[src/rtl/timer_arbiter.sv]
// timer_arbiter: one shared millisecond countdown timer, handed out round-robin to NUM_REQ
// requesters. An internal prescaler turns the system clock into a tick. The granted
// requester's duration is counted down in ticks, and then that requester gets a one-cycle
// done pulse.
//
// Optional build macro: TIMER_ARBITER_ABORT_EN. When it is defined, the owner dropping its
// request during RUN aborts the run with no done pulse. When it is undefined, a request
// drop during RUN is ignored.
//
// Ports:
//   clk    in   system clock (1 MHz nominal); everything changes on the rising edge
//   reset  in   synchronous, active-high reset
//   req    in   [NUM_REQ] request levels, held until done
//   dur    in   [NUM_REQ*DUR_W] packed durations in ticks; requester i uses [i*DUR_W +: DUR_W]
//   grant  out  [NUM_REQ] one-hot grant (registered)
//   done   out  [NUM_REQ] one-cycle completion pulse to the owner (registered)
//   busy   out  timer owned (RUN state)
//   tick   out  one-cycle pulse after each prescaler wrap, only while running
module timer_arbiter #(
  parameter int unsigned NUM_REQ  = 4,
  parameter int unsigned PRESCALE = 1000,
  parameter int unsigned DUR_W    = 16
) (
  input  logic                     clk,
  input  logic                     reset,
  input  logic [NUM_REQ-1:0]       req,
  input  logic [NUM_REQ*DUR_W-1:0] dur,
  output logic [NUM_REQ-1:0]       grant,
  output logic [NUM_REQ-1:0]       done,
  output logic                     busy,
  output logic                     tick
);

  localparam int unsigned IdxW  = (NUM_REQ > 1) ? $clog2(NUM_REQ) : 1;
  localparam int unsigned CandW = IdxW + 1;
  localparam int unsigned PsW   = (PRESCALE > 1) ? $clog2(PRESCALE) : 1;

  typedef enum logic [1:0] {StIdle, StRun, StDone} state_t;

  state_t           state_q;
  logic [IdxW-1:0]  rr_ptr_q;
  logic [IdxW-1:0]  owner_q;
  logic [PsW-1:0]   ps_q;
  logic [DUR_W-1:0] remaining_q;

  // Round-robin pick: first set request at or after rr_ptr_q, wrapping.
  logic             win_valid;
  logic [IdxW-1:0]  win_idx;
  logic [CandW-1:0] cand;

  always_comb begin
    win_valid = 1'b0;
    win_idx   = '0;
    cand      = '0;
    for (int i = 0; i < NUM_REQ; i++) begin
      cand = {1'b0, rr_ptr_q} + CandW'(i);
      if (cand >= CandW'(NUM_REQ)) begin
        cand = cand - CandW'(NUM_REQ);
      end
      if (!win_valid && req[cand[IdxW-1:0]]) begin
        win_valid = 1'b1;
        win_idx   = cand[IdxW-1:0];
      end
    end
  end

  logic [NUM_REQ-1:0] win_oh;
  logic [DUR_W-1:0]   win_dur;

  always_comb begin
    win_oh  = '0;
    win_dur = '0;
    for (int i = 0; i < NUM_REQ; i++) begin
      if (win_idx == IdxW'(i)) begin
        win_oh[i] = 1'b1;
        win_dur   = dur[i*DUR_W +: DUR_W];
      end
    end
  end

  logic [IdxW-1:0] next_ptr;
  assign next_ptr = (owner_q == IdxW'(NUM_REQ - 1)) ? '0 : owner_q + 1'b1;

  always_ff @(posedge clk) begin
    if (reset) begin
      state_q     <= StIdle;
      rr_ptr_q    <= '0;
      owner_q     <= '0;
      ps_q        <= '0;
      remaining_q <= '0;
      grant       <= '0;
      done        <= '0;
      busy        <= 1'b0;
      tick        <= 1'b0;
    end else begin
      done <= '0;
      tick <= 1'b0;
      unique case (state_q)
        StIdle: begin
          if (win_valid) begin
            grant       <= win_oh;
            owner_q     <= win_idx;
            remaining_q <= win_dur;
            ps_q        <= '0;
            busy        <= 1'b1;
            state_q     <= StRun;
          end
        end
        StRun: begin
`ifdef TIMER_ARBITER_ABORT_EN
          // grant still holds the owner's one-hot, so this tests req[owner].
          if ((req & grant) == '0) begin
            grant    <= '0;
            busy     <= 1'b0;
            rr_ptr_q <= next_ptr;
            state_q  <= StIdle;
          end else
`endif
          if (remaining_q == '0) begin
            done    <= grant;
            grant   <= '0;
            busy    <= 1'b0;
            state_q <= StDone;
          end else if (ps_q == PsW'(PRESCALE - 1)) begin
            ps_q        <= '0;
            remaining_q <= remaining_q - 1'b1;
            tick        <= 1'b1;
          end else begin
            ps_q <= ps_q + 1'b1;
          end
        end
        StDone: begin
          rr_ptr_q <= next_ptr;
          state_q  <= StIdle;
        end
        default: state_q <= StIdle;
      endcase
    end
  end

endmodule

[config.mk]
export PLATFORM = ihp-sg13g2
export DESIGN_NAME = timer_arbiter
export DESIGN_NICKNAME = d
export VERILOG_FILES = /design/src/rtl/timer_arbiter.sv
export SDC_FILE = /design/constraint.sdc
export NUM_CORES = 1
export LEC_CHECK = 0
export BUFFER_PORTS_ARGS = -buffer_cell sg13g2_buf_2
export CAP_MARGIN = 10
export CORE_ASPECT_RATIO = 0.75
export CORE_MARGIN = 20
export CORE_UTILIZATION = 54
export DETAILED_ROUTE_END_ITERATION = 10
export GPL_ROUTABILITY_DRIVEN = 0
export PLACE_DENSITY = 0.86
export SYNTH_ARGS = -nofsm -noshare
export SYNTH_HDL_FRONTEND = slang
export SYNTH_SLANG_ARGS = --single-unit
export TNS_END_PERCENT = 50
[constraint.sdc]
create_clock -name clk -period 1.8 [get_ports clk]
set_clock_uncertainty 0.2 [all_clocks]
set_input_delay 0.36 -clock clk [delete_from_list [all_inputs] [get_ports clk]]
set_output_delay 0.36 -clock clk [all_outputs]
set_load 0.02 [all_outputs]
### Word-level counts from Yosys, hierarchy flattened

Index checks and enable logic that the tools add are counted.

* add/subtract/negate cells: 10
* mux-type cells: 47
* equal/unequal tests: 11
* bitwise logic cells: 2
* shift operators: 0
* multipliers: 0
* div/mod/pow operators: 0
* reduce and logical (&&, ||, !) cells: 17
* magnitude comparators: 8

Operators by type and width (number)
* 16-bit 2-to-1 mux: 7
* 16-bit one-hot mux with 2 select lines: 1
* 10-bit 2-to-1 mux: 3
* 2-bit 2-to-1 mux: 11
* 10-bit one-hot mux with 2 select lines: 1
* 16-bit logical NOT: 1
* 16-bit by 1-bit subtractor with 16-bit output, second input constant: 1
* 1-bit 2-to-1 mux: 15
* 2-bit by 3-bit < comparator with 1-bit output, second input constant: 4
* 10-bit by 1-bit adder with 10-bit output, second input constant: 1
* 10-bit == test, second input constant: 1
* 3-bit greater-or-equal comparator, second input constant: 3
* 1-bit binary-select mux with 2-bit select: 4
* 2-bit == test, second input constant: 4
* 4-bit 2-to-1 mux: 2
* 2-bit != test, second input constant: 4
* 4-bit one-hot mux with 2 select lines: 1
* 2-bit by 1-bit subtractor with 2-bit output, second input constant: 4
* 2-bit by 2-bit adder with 3-bit output, second input constant: 2
* 3-bit AND reduction: 2
* 3-bit OR reduction: 2
* 2-bit by 1-bit == test with 1-bit output, second input constant: 2
* 2-bit logical NOT: 2
* 2-bit one-hot mux with 2 select lines: 1
* other kinds (10): 16

* bits in read-only memories: 0
* word-level logic and storage cells: 104
* memory bits (writable): 0
* bits in latches: 0
* memories: 0
* register bits after elaboration: 42

### Longest topological paths before layout

Gate-level depths: netlist (run 1).

* depth after elaboration: 21
* gate-level depth with buffers: 8
* gate-level depth less buffers: 6

### Worst setup path after synthesis (run 1)

Ideal clock, no wire load.

* path type: in2reg
* start point: input port req[0]
* end point: register remaining_q[6]
* data required time: 1.476 ns
* slack: 0.147 ns
* data arrival time: 1.329 ns
* buffers on the path: 2
* cell stages on the path: 8
* path through: a21o_1 a21oi_1 o21ai_1 buf_2 buf_2 mux4_1 a221oi_1 nor2_1

* cells in the longest elaborated chain, start to end: 19

Ends and longest elaborated chain
* start, declared: line 26 `input logic [NUM_REQ-1:0] req,`
* 1-bit binary-select mux with 2-bit select: line 60 `if (!win_valid && req[cand[IdxW-1:0]]) begin`
* 1-bit 2-to-1 mux (implied by the code): line 60
* 1-bit 2-to-1 mux: line 60
* 1-bit logical NOT: line 60
* 1-bit logical AND: line 60
* 1-bit 2-to-1 mux: line 60
* 1-bit logical NOT: line 60
* 1-bit logical AND: line 60
* 1-bit 2-to-1 mux: line 60
* 1-bit logical NOT: line 60
* 1-bit logical AND: line 60
* 2-bit 2-to-1 mux: line 60
* 2-bit logical NOT: line 74 `if (win_idx == IdxW'(i)) begin`
* 16-bit 2-to-1 mux (4 in series): line 74
* 16-bit 2-to-1 mux: line 100 `if (win_valid) begin`
* 16-bit one-hot mux with 2 select lines: line 98 `unique case (state_q)`
* end signal, assigned: line 103 `remaining_q <= win_dur;`
* end signal, assigned: line 126 `remaining_q <= remaining_q - 1'b1;`
* end, declared: line 44 `logic [DUR_W-1:0] remaining_q;`

Several ways; a longest one is shown, not always the timed one. The select of a mux whose other input is x is not followed.
A chain may end at the register's enable or synchronous reset.

### Worst setup path in the final report (run 1)

* start point: register remaining_q[8]
* end point: register remaining_q[7]

* cells in the longest elaborated chain, start to end: 3

Ends and longest elaborated chain
* 16-bit logical NOT: line 119 `if (remaining_q == '0) begin`
* 2-bit != test (no line)
* 4-bit AND reduction (no line)

Every way passes these cells.

==> results of run 1 <==
-- metal layers --
| layer | part of all wire | global-route usage |
|---|---|---|
| Metal4 | 0.049 | 0 |
| Metal3 | 0.44 | 0.132 |
| Metal5 | 0 | 0 |
| Metal2 | 0.51 | 0.210 |
-- flip-flops by register name, indices dropped and copies added, names as in the netlist --
| signal | cells |
|---|---|
| state_q | 2 |
| rr_ptr_q | 2 |
| ps_q | 10 |
| busy | 1 |
| remaining_q | 16 |
| grant | 4 |
| tick | 1 |
| owner_q | 2 |
| done | 4 |
-- metrics by stage --
step           cells   util  power [W]
2_1_floorplan    354      -    0.00165
3_3_place_gp     447  0.700    0.00179
3_5_place_dp     447  0.700    0.00180
4_1_cts          462  0.719    0.00222
5_1_grt          463  0.719    0.00230
6_report         463  0.719    0.00221
-- worst max path at each step --
| stage | to | startpoint | cells past startpoint |
|---|---|---|---|
| after floorplan | remaining_q[6] | req[0] | 8 |
| after global routing | remaining_q[7] | remaining_q[8] | 6 |
| after global placement | remaining_q[14] | req[0] | 9 |
| final | remaining_q[7] | remaining_q[8] | 6 |
| after detailed placement | remaining_q[2] | req[0] | 9 |
| after CTS | remaining_q[8] | ps_q[8] | 6 |
-- worst register-to-register path: stages, from the launching register on --
cell and delay [ps]:
dfrbpq_1 210, nor4_1 280, nand3_1 250, nor2_2 180, nor3_1 150, a221oi_1 190, a21oi_1 90
-- cell type report --
| type | instances | share of cell area |
|---|---|---|
| Tie cell | 42 | 0.0481 |
| Multi-Input combinational cell | 243 | 0.434 |
| Timing Repair Buffer | 111 | 0.159 |
| Sequential cell | 42 | 0.325 |
| Clock inverter | 6 | 0.00516 |
| Clock buffer | 9 | 0.0206 |
| Inverter | 10 | 0.00860 |
-- cell usage after synthesis, types with 9 or more instances --
library cell,instances
mux2_1,15
nor3_1,19
nor2_1,26
nor4_1,13
mux4_1,9
a22oi_1,14
a21oi_1,34
nand3_1,13
dfrbpq_1,42
o21ai_1,13
and2_1,12
buf_1,12
a221oi_1,10
nand2_1,20
inv_1,10
-- report_power, final --
| group | switching (W) | internal (W) |
|---|---|---|
| clock | 0.000219 | 0.000194 |
| combinational | 0.000226 | 0.000196 |
| sequential | 0.0000384 | 0.00133 |
-- logic make-up (layout without fill, tap and decap cells) --
family	count (synthesis)	after routing
AND/OR/NAND/NOR	142	142
AO/OA/AOI/OAI	76	76
flip-flops	42	42
buffers and inverters	27	136
multiplexers	24	24
other	1	42
XOR/XNOR	1	1
==> metrics.txt, run 1 <==
status completed; post-synth top area share 0.412; Worst R2R Start remaining_q[8]; Inserted Diodes 0; Mapped Cells 313; Seq/Total Area, Yosys 0.412; Worst-path clk slew around 40 ps; Vias/cell ~6; Pleak roughly 190 nW; nets around 530; CTS Buf Count 9; cell area after synthesis about 5000 um^2; # setup viols final 0; Hold Vio Cnt, Final 0; Remaining DRCs 0; crit path cell chain nor4_1, nand3_1, nor2_2, nor3_1, a221oi_1, a21oi_1; worst reg-to-reg path cell count 6; r2r setup slk 120 ps; IO Count 80; core area approximately 9000 um^2; design area 6330 um^2; Slew Viols, Final 0; distinct cell type count after synthesis 32; Die W approximately 150 um; final period utilization 0.933; syn_area_per_cell roughly 16 um^2; CP max FO 5; initial antenna violation count 0; Initial DRC Count roughly 140; fillers between 400 and 500; post-route worst setup slack between 100 and 150 ps; vias in the first global route ~2900; VDD IR max between 3000 and 4000 uV; total power divided by cell area ~350 nW/um^2; HP Class flip-flop to flip-flop; htree depth 3; Max Fclk roughly 600 MHz; CP delay by family, top simple AND/OR/NAND/NOR gates; root buffer cell buf_4; Yosys reg bits 42; CP Launch Type flip-flop; Pre-antenna DRT Iters 4; capturing point of the worst reg2reg path remaining_q[7]; xor and xnor area share after synthesis 0.00291; slowest stage delay, CP ~280 ps; slew margin rel. 0.856; wire per inst ~24 um; Initial Util 0.568; die height around 120 um; share of cells above drive strength 1 0.214; max-cap viol count 0; Top FF cell, synth dfrbpq_1; wire length on Metal4 554 um; max-fanout violation count 0; worst setup path class flip-flop to flip-flop; compound-gate portion of the synthesized area 0.158; post-CTS setup buffer count 0; simple-gate share of the synthesized area 0.265; WHS 92.1 ps; first-pass GRT wire length roughly 18 mm; hold_buf cts 0; Final Critical Period roughly 1700 ps; post-synthesis mux area share 0.123; setup tns final 0 ps; Skew-Pair Late Insertion Delay 230 ps; WHS Endpoint done[1]; DR WL Metal3 about 5 mm; min-delay src grant[1]; GRT overflow 0; CTS tree built; post-placement cell area around 6000 um^2; most frequent cells in the layout buf_2, dfrbpq_1, tiehi; Final ANT Viol Nets 0; post-cts resize count 0; top post-synthesis cells by area dfrbpq_1, mux4_1, a21oi_1; Via Count around 2800; main combinational cell family by area after synthesis simple AND/OR/NAND/NOR gates; synthesis-to-finish area growth 26.7%; WP buf/inv 0; Metal2 Wirelength about 5.7 mm; Port Buf Inserts 79; Yosys top cell by area dfrbpq_1; die area 18600 um^2; pin count of the biggest net entering global routing 9; RSZ-0062 raised after global routing false; CTS max path bufs 2; clk sink count 42; Seq. cell area just over 2000 um^2; Tap Count 0; crit path max-delay cell type nor4_1; Hold Path Depth 1; worst slew pin tran 361 ps; GRT Total Usage 0.0835; CP Data Required Time 1710 ps; Critical Path AT 1590 ps; DP HPWL between 9 and 10 mm; WL final 11.2 mm; commonest non-fill, non-tap cell in the layout buf_2; CP Capture Type flip-flop; Setup WS pre-CTS around 34 ps; YS warnings 1; FP Rows 21; Multi-input gate area 2750 um^2
No activity file was read; power rests on OpenSTA's default activity.
==> run 2, diff against run 1 <==
--- a/config.mk
+++ b/config.mk
@@ -7,12 +7,14 @@
 export LEC_CHECK = 0
 export BUFFER_PORTS_ARGS = -buffer_cell sg13g2_buf_2
 export CAP_MARGIN = 10
-export CORE_ASPECT_RATIO = 0.75
+export CELL_PAD_IN_SITES_DETAIL_PLACEMENT = 1
+export CELL_PAD_IN_SITES_GLOBAL_PLACEMENT = 1
+export CORE_ASPECT_RATIO = 0.7
 export CORE_MARGIN = 20
-export CORE_UTILIZATION = 54
+export CORE_UTILIZATION = 42
 export DETAILED_ROUTE_END_ITERATION = 10
 export GPL_ROUTABILITY_DRIVEN = 0
-export PLACE_DENSITY = 0.86
+export PLACE_DENSITY = 0.85
 export SYNTH_ARGS = -nofsm -noshare
 export SYNTH_HDL_FRONTEND = slang
 export SYNTH_SLANG_ARGS = --single-unit
==> run 2 against run 1 <==
Net effect:
- sequential cell count did not move
- register-to-register slack barely moved
- die area rose by 20%
- largest cell class unchanged
- highest routed layer unchanged
==> metrics.txt, run 2 (synthesized netlist as in run 1, its figures left out) <==
status completed; htree depth 3; sw power around 0.00054 W; Hold Vio Cnt, Final 0; Sw Share 0.238; Hold Path Depth 1; CTS max path bufs 2; Initial DRC Count 186; clk sink count between 40 and 50; GRT overflow 0; pin count of the biggest net entering global routing 9; final period utilization 0.935; HP Class flip-flop to flip-flop; CP Data Required Time about 1700 ps; RSZ-0062 raised after global routing false; WL final about 14 mm; worst reg-to-reg path cell count 6; most frequent cells in the layout buf_2, dfrbpq_1, tiehi; Critical Path AT about 1600 ps; worst setup path class flip-flop to flip-flop; Pre-antenna DRT Iters 4; Final Critical Period 1680 ps; Tap Count 0; VDD IR max 3640 uV; Pleak a little under 300 nW; CTS tree built; Max Fclk 594 MHz; Final ANT Viol Nets 0; hold_buf cts 0; Combinational Power Share 0.200; DP HPWL 11.5 mm; share of cells above drive strength 1 0.215; CTS Buf Count 9; total power divided by cell area ~360 nW/um^2; # setup viols final 0; Cell Count, Final, Fillers Out ~470; commonest non-fill, non-tap cell in the layout buf_2; CP Launch Type flip-flop; Initial Util 0.442; post-CTS setup buffer count 0; CP Capture Type flip-flop; Clock power frac 0.192; Placed Cells roughly 450; Skew-Pair Late Insertion Delay approximately 240 ps; max-fanout violation count 0; share of power burned in registers 0.608; Vias/cell 6.24; Worst-path clk slew roughly 50 ps; worst slew pin tran roughly 460 ps; capturing point of the worst reg2reg path remaining_q[12]; nets 532; Int Power roughly 0.0017 W; max-cap viol count 0; wire per inst just over 30 um; biggest regs remaining_q (16), ps_q (10); Top reg by flops remaining_q; Inserted Diodes 0; die height approximately 130 um; Worst R2R Start ps_q[6]; IO Count 80; GRT Total Usage 0.0864; r2r setup slk ~120 ps; Slew Viols, Final 0; post-placement cell area 6170 um^2; max FFs per register 16; FP Rows 23; min-delay src grant[3]; vias in the first global route about 3000; post-cts resize count 0; first-pass GRT wire length between 20 and 25 mm; die area 22400 um^2; core area ~11000 um^2; Via Count between 2000 and 3000; Port Buf Inserts approximately 80; CP max FO 6; synthesis-to-finish area growth 26.9%; WHS Endpoint done[3]; initial antenna violation count 0; Remaining DRCs 0; design area roughly 6300 um^2; root buffer cell buf_4; slew margin rel. 0.818; Die W 170 um
[run 2: cell types whose count changed in the layout (fill, tap and decap cells not counted), sizes merged]
cell,before,now
buf,120,123
[run 2: critical path, cell delays in order (launching register included)]
cell      delay (ps)
dfrbpq_1         250
nand4_1          190
nor4_1           320
a21oi_2          200
nor2_1           160
a22oi_1          120
nor3_1           110
[run 2: worst max-delay path by stage]
stage	startpoint	to	slack (ps)
finish	ps_q[6]	remaining_q[12]	120
global route	remaining_q[4]	remaining_q[7]	10
CTS	ps_q[6]	remaining_q[12]	100
detailed placement	req[2]	ps_q[1]	-9
global placement	req[2]	ps_q[3]	40
floorplan	req[0]	remaining_q[6]	150
[run 2: per-layer routing]
layer   GRT usage  wire length [um]
Metal3      0.126              5760
Metal2      0.230              7860
Metal5          0                 0
Metal4    0.00142               490
[run 2: per-stage QoR]
stage | setup slack, ps | power (W) | hold slack (ps) | TNS (ps) | utilization
final | 118 | 0.00226 | 87.7 | 0 | 0.561
after global routing | 13.7 | 0.00235 | 98.7 | 0 | 0.561
after CTS | 95.1 | 0.00226 | 92.4 | 0 | 0.560
after detailed placement | -9.12 | 0.00183 | 79.6 | -9.12 | 0.546
after global placement | 42.8 | 0.00180 | 76.3 | 0 | 0.546
after floorplan | 147 | 0.00165 | 96.6 | 0 | -
[run 2: area by class of cell]
| type | count | area, um^2 |
|---|---|---|
| tie cells | 42 | 305 |
| multi-input cells | 243 | 2750 |
| repair buffers | 114 | 1010 |
| clock inverters | 6 | 32.7 |
| inverters | 10 | 54.4 |
| flip-flops and latches | 42 | 2060 |
| clock buffers | 9 | 131 |
| fillers | 823 | 4970 |
[run 2: power groups by stage]
stage	clock network, W	registers, W	logic, W
3_3_place_gp	0	0.00139	0.000417
2_1_floorplan	0	0.00138	0.000271
4_1_cts	0.000444	0.00137	0.000442
3_5_place_dp	0	0.00139	0.000436
5_1_grt	0.000480	0.00138	0.000491
6_report	0.000433	0.00137	0.000453
==> run 3, diff against run 2 <==
--- a/config.mk
+++ b/config.mk
@@ -11,10 +11,11 @@
 export CELL_PAD_IN_SITES_GLOBAL_PLACEMENT = 1
 export CORE_ASPECT_RATIO = 0.7
 export CORE_MARGIN = 20
-export CORE_UTILIZATION = 42
+export CORE_UTILIZATION = 43
+export CTS_BUF_LIST = sg13g2_buf_8
 export DETAILED_ROUTE_END_ITERATION = 10
 export GPL_ROUTABILITY_DRIVEN = 0
-export PLACE_DENSITY = 0.85
+export PLACE_DENSITY = 0.87
 export SYNTH_ARGS = -nofsm -noshare
 export SYNTH_HDL_FRONTEND = slang
 export SYNTH_SLANG_ARGS = --single-unit
==> run 3 against run 2 <==
Net effect:
- first-iteration DRC count rose by 34%
- sequential share of layout area fell by 0.65 points
- register-to-register slack better by 20 ps
- core utilization is 1.8 points higher
- total power increased by 9.1%
- clock power increased by 46%
- maximum frequency up 1.0%
- routed wire length decreased by 5.5%
- critical endpoint is now remaining_q[0]
==> metrics.txt, run 3 (synthesized netlist as in run 1, its figures left out) <==
vias in the first global route 3071; die height between 100 and 150 um; CTS Buf Count 9; Tap Count 0; status completed; Metal2 Wirelength roughly 7.4 mm; Die W approximately 170 um; Initial DRC Count 249; biggest regs remaining_q (16), ps_q (10); CP max FO 7; capturing point of the worst reg2reg path remaining_q[0]; Worst-path clk slew 30 ps; Inserted Diodes 0; CP delay by family, top simple AND/OR/NAND/NOR gates; most frequent cells in the layout buf_2, dfrbpq_1, tiehi; worst slew pin tran 410 ps; CP Launch Type flip-flop; Vias/cell between 6 and 7; CTS tree built; CP Depth 8; crit path max-delay cell type dfrbpq_1; commonest non-fill, non-tap cell in the layout buf_2; GRT overflow 0; Port Buf Inserts approximately 80; Hold Vio Cnt, Final 0; crit path cell chain nand4_1, buf_2, or4_1, o21ai_1, nand2_2, buf_8, a221oi_1, nor2_1; CP Capture Type flip-flop; Skew-Pair Late Insertion Delay roughly 170 ps; Cell Count, Final, Fillers Out ~470; # setup viols final 0; Top reg by flops remaining_q; hold_buf cts 0; share of cells above drive strength 1 0.223; Pre-antenna DRT Iters 4; htree depth 3; DR WL Metal3 around 5.7 mm; wire per inst between 20 and 30 um; Initial Util 0.447; wire length on Metal4 around 240 um; CP Data Required Time 1650 ps; WL final about 13 mm; r2r setup slk ~140 ps; total power divided by cell area about 380 nW/um^2; first-pass GRT wire length ~21 mm; Placed Cells 449; initial antenna violation count 0; GRT Total Usage 0.0833; slowest stage delay, CP roughly 220 ps; HP Class flip-flop to flip-flop; FP Rows 23; WP buf/inv 2; core area roughly 11000 um^2; end of the critical path remaining_q[0]; CTS max path bufs 2; worst setup path class flip-flop to flip-flop; RSZ-0062 raised after global routing false; pin count of the biggest net entering global routing 9; max-cap viol count 0; clk sink count 42; VDD IR max 4660 uV; Via Count approximately 2900; max-fanout violation count 0; synthesis-to-finish area growth 29.4%; Final Critical Period approximately 1700 ps; Worst R2R Start ps_q[7]; Slew Viols, Final 0; Remaining DRCs 0; fillers 800; die area 22000 um^2; Worst Setup SP ps_q[7]; Max Fclk roughly 600 MHz; WHS roughly 91 ps; slew margin rel. 0.837; Critical Path AT ~1500 ps; root buffer cell buf_8; worst reg-to-reg path cell count 8; Final ANT Viol Nets 0; final period utilization 0.925; nets about 530; max FFs per register 16; IO Count 80; Pleak about 280 nW; DP HPWL roughly 11 mm
-- run 3: cell types whose count changed in the layout (fill, tap and decap cells not counted) --
cell / change
buf_1: -4
buf_4: -7
buf_8: +11
-- run 3: worst min-delay path by stage --
stage	end	slack [ps]	startpoint	cells after the start
2_1_floorplan	owner_q[0]	100	owner_q[0]	2
3_3_place_gp	done[3]	80	grant[3]	1
3_5_place_dp	done[3]	90	grant[3]	1
4_1_cts	done[2]	100	grant[2]	1
5_1_grt	done[0]	110	grant[0]	1
6_report	done[2]	90	grant[2]	1
-- run 3: metrics by stage --
stage	utilization	power, W	setup WS [ps]	TNS, ps	instance area (um^2)
2_1_floorplan	-	0.00165	147	0	5290
3_3_place_gp	0.553	0.00180	26.7	0	6190
3_5_place_dp	0.553	0.00182	-26.6	-59.5	6190
4_1_cts	0.575	0.00246	71.8	0	6430
5_1_grt	0.578	0.00255	12.6	0	6470
6_report	0.578	0.00247	135	0	6470
-- run 3: final cells by class --
type                    count  area (um^2)  share of cell area
multi-input cells         243         2750               0.425
flip-flops and latches     42         2060               0.318
repair buffers            114         1060               0.163
tie cells                  42          305              0.0471
clock buffers               9          212              0.0328
inverters                  10         54.4             0.00842
clock inverters             6         32.7             0.00505
-- run 3: what timing repair did --
item,4_1_cts,5_1_grt
endpoints found under the setup margin,0,8
setup buffers,0,2
gates resized for setup,0,1
endpoints found under the hold margin,0,0
-- run 3: report_power, final --
part           internal (W)  switching (W)  total [W]
registers           0.00134      0.0000408    0.00138
logic              0.000204       0.000249   0.000453
clock network      0.000377       0.000256   0.000634
-- run 3: worst reg2reg max path, delay by kind of cell, from the launching register on --
kind / cells / stage delay [ps]
flops: 1 / 220
simple gates: 4 / 520
compound gates: 2 / 400
buf+inv: 2 / 210
-- run 3: metal layers --
metal | GRT usage | share of wire
Metal2 | 0.217 | 0.55
Metal3 | 0.126 | 0.43
Metal4 | 0 | 0.018
Metal5 | 0 | 0
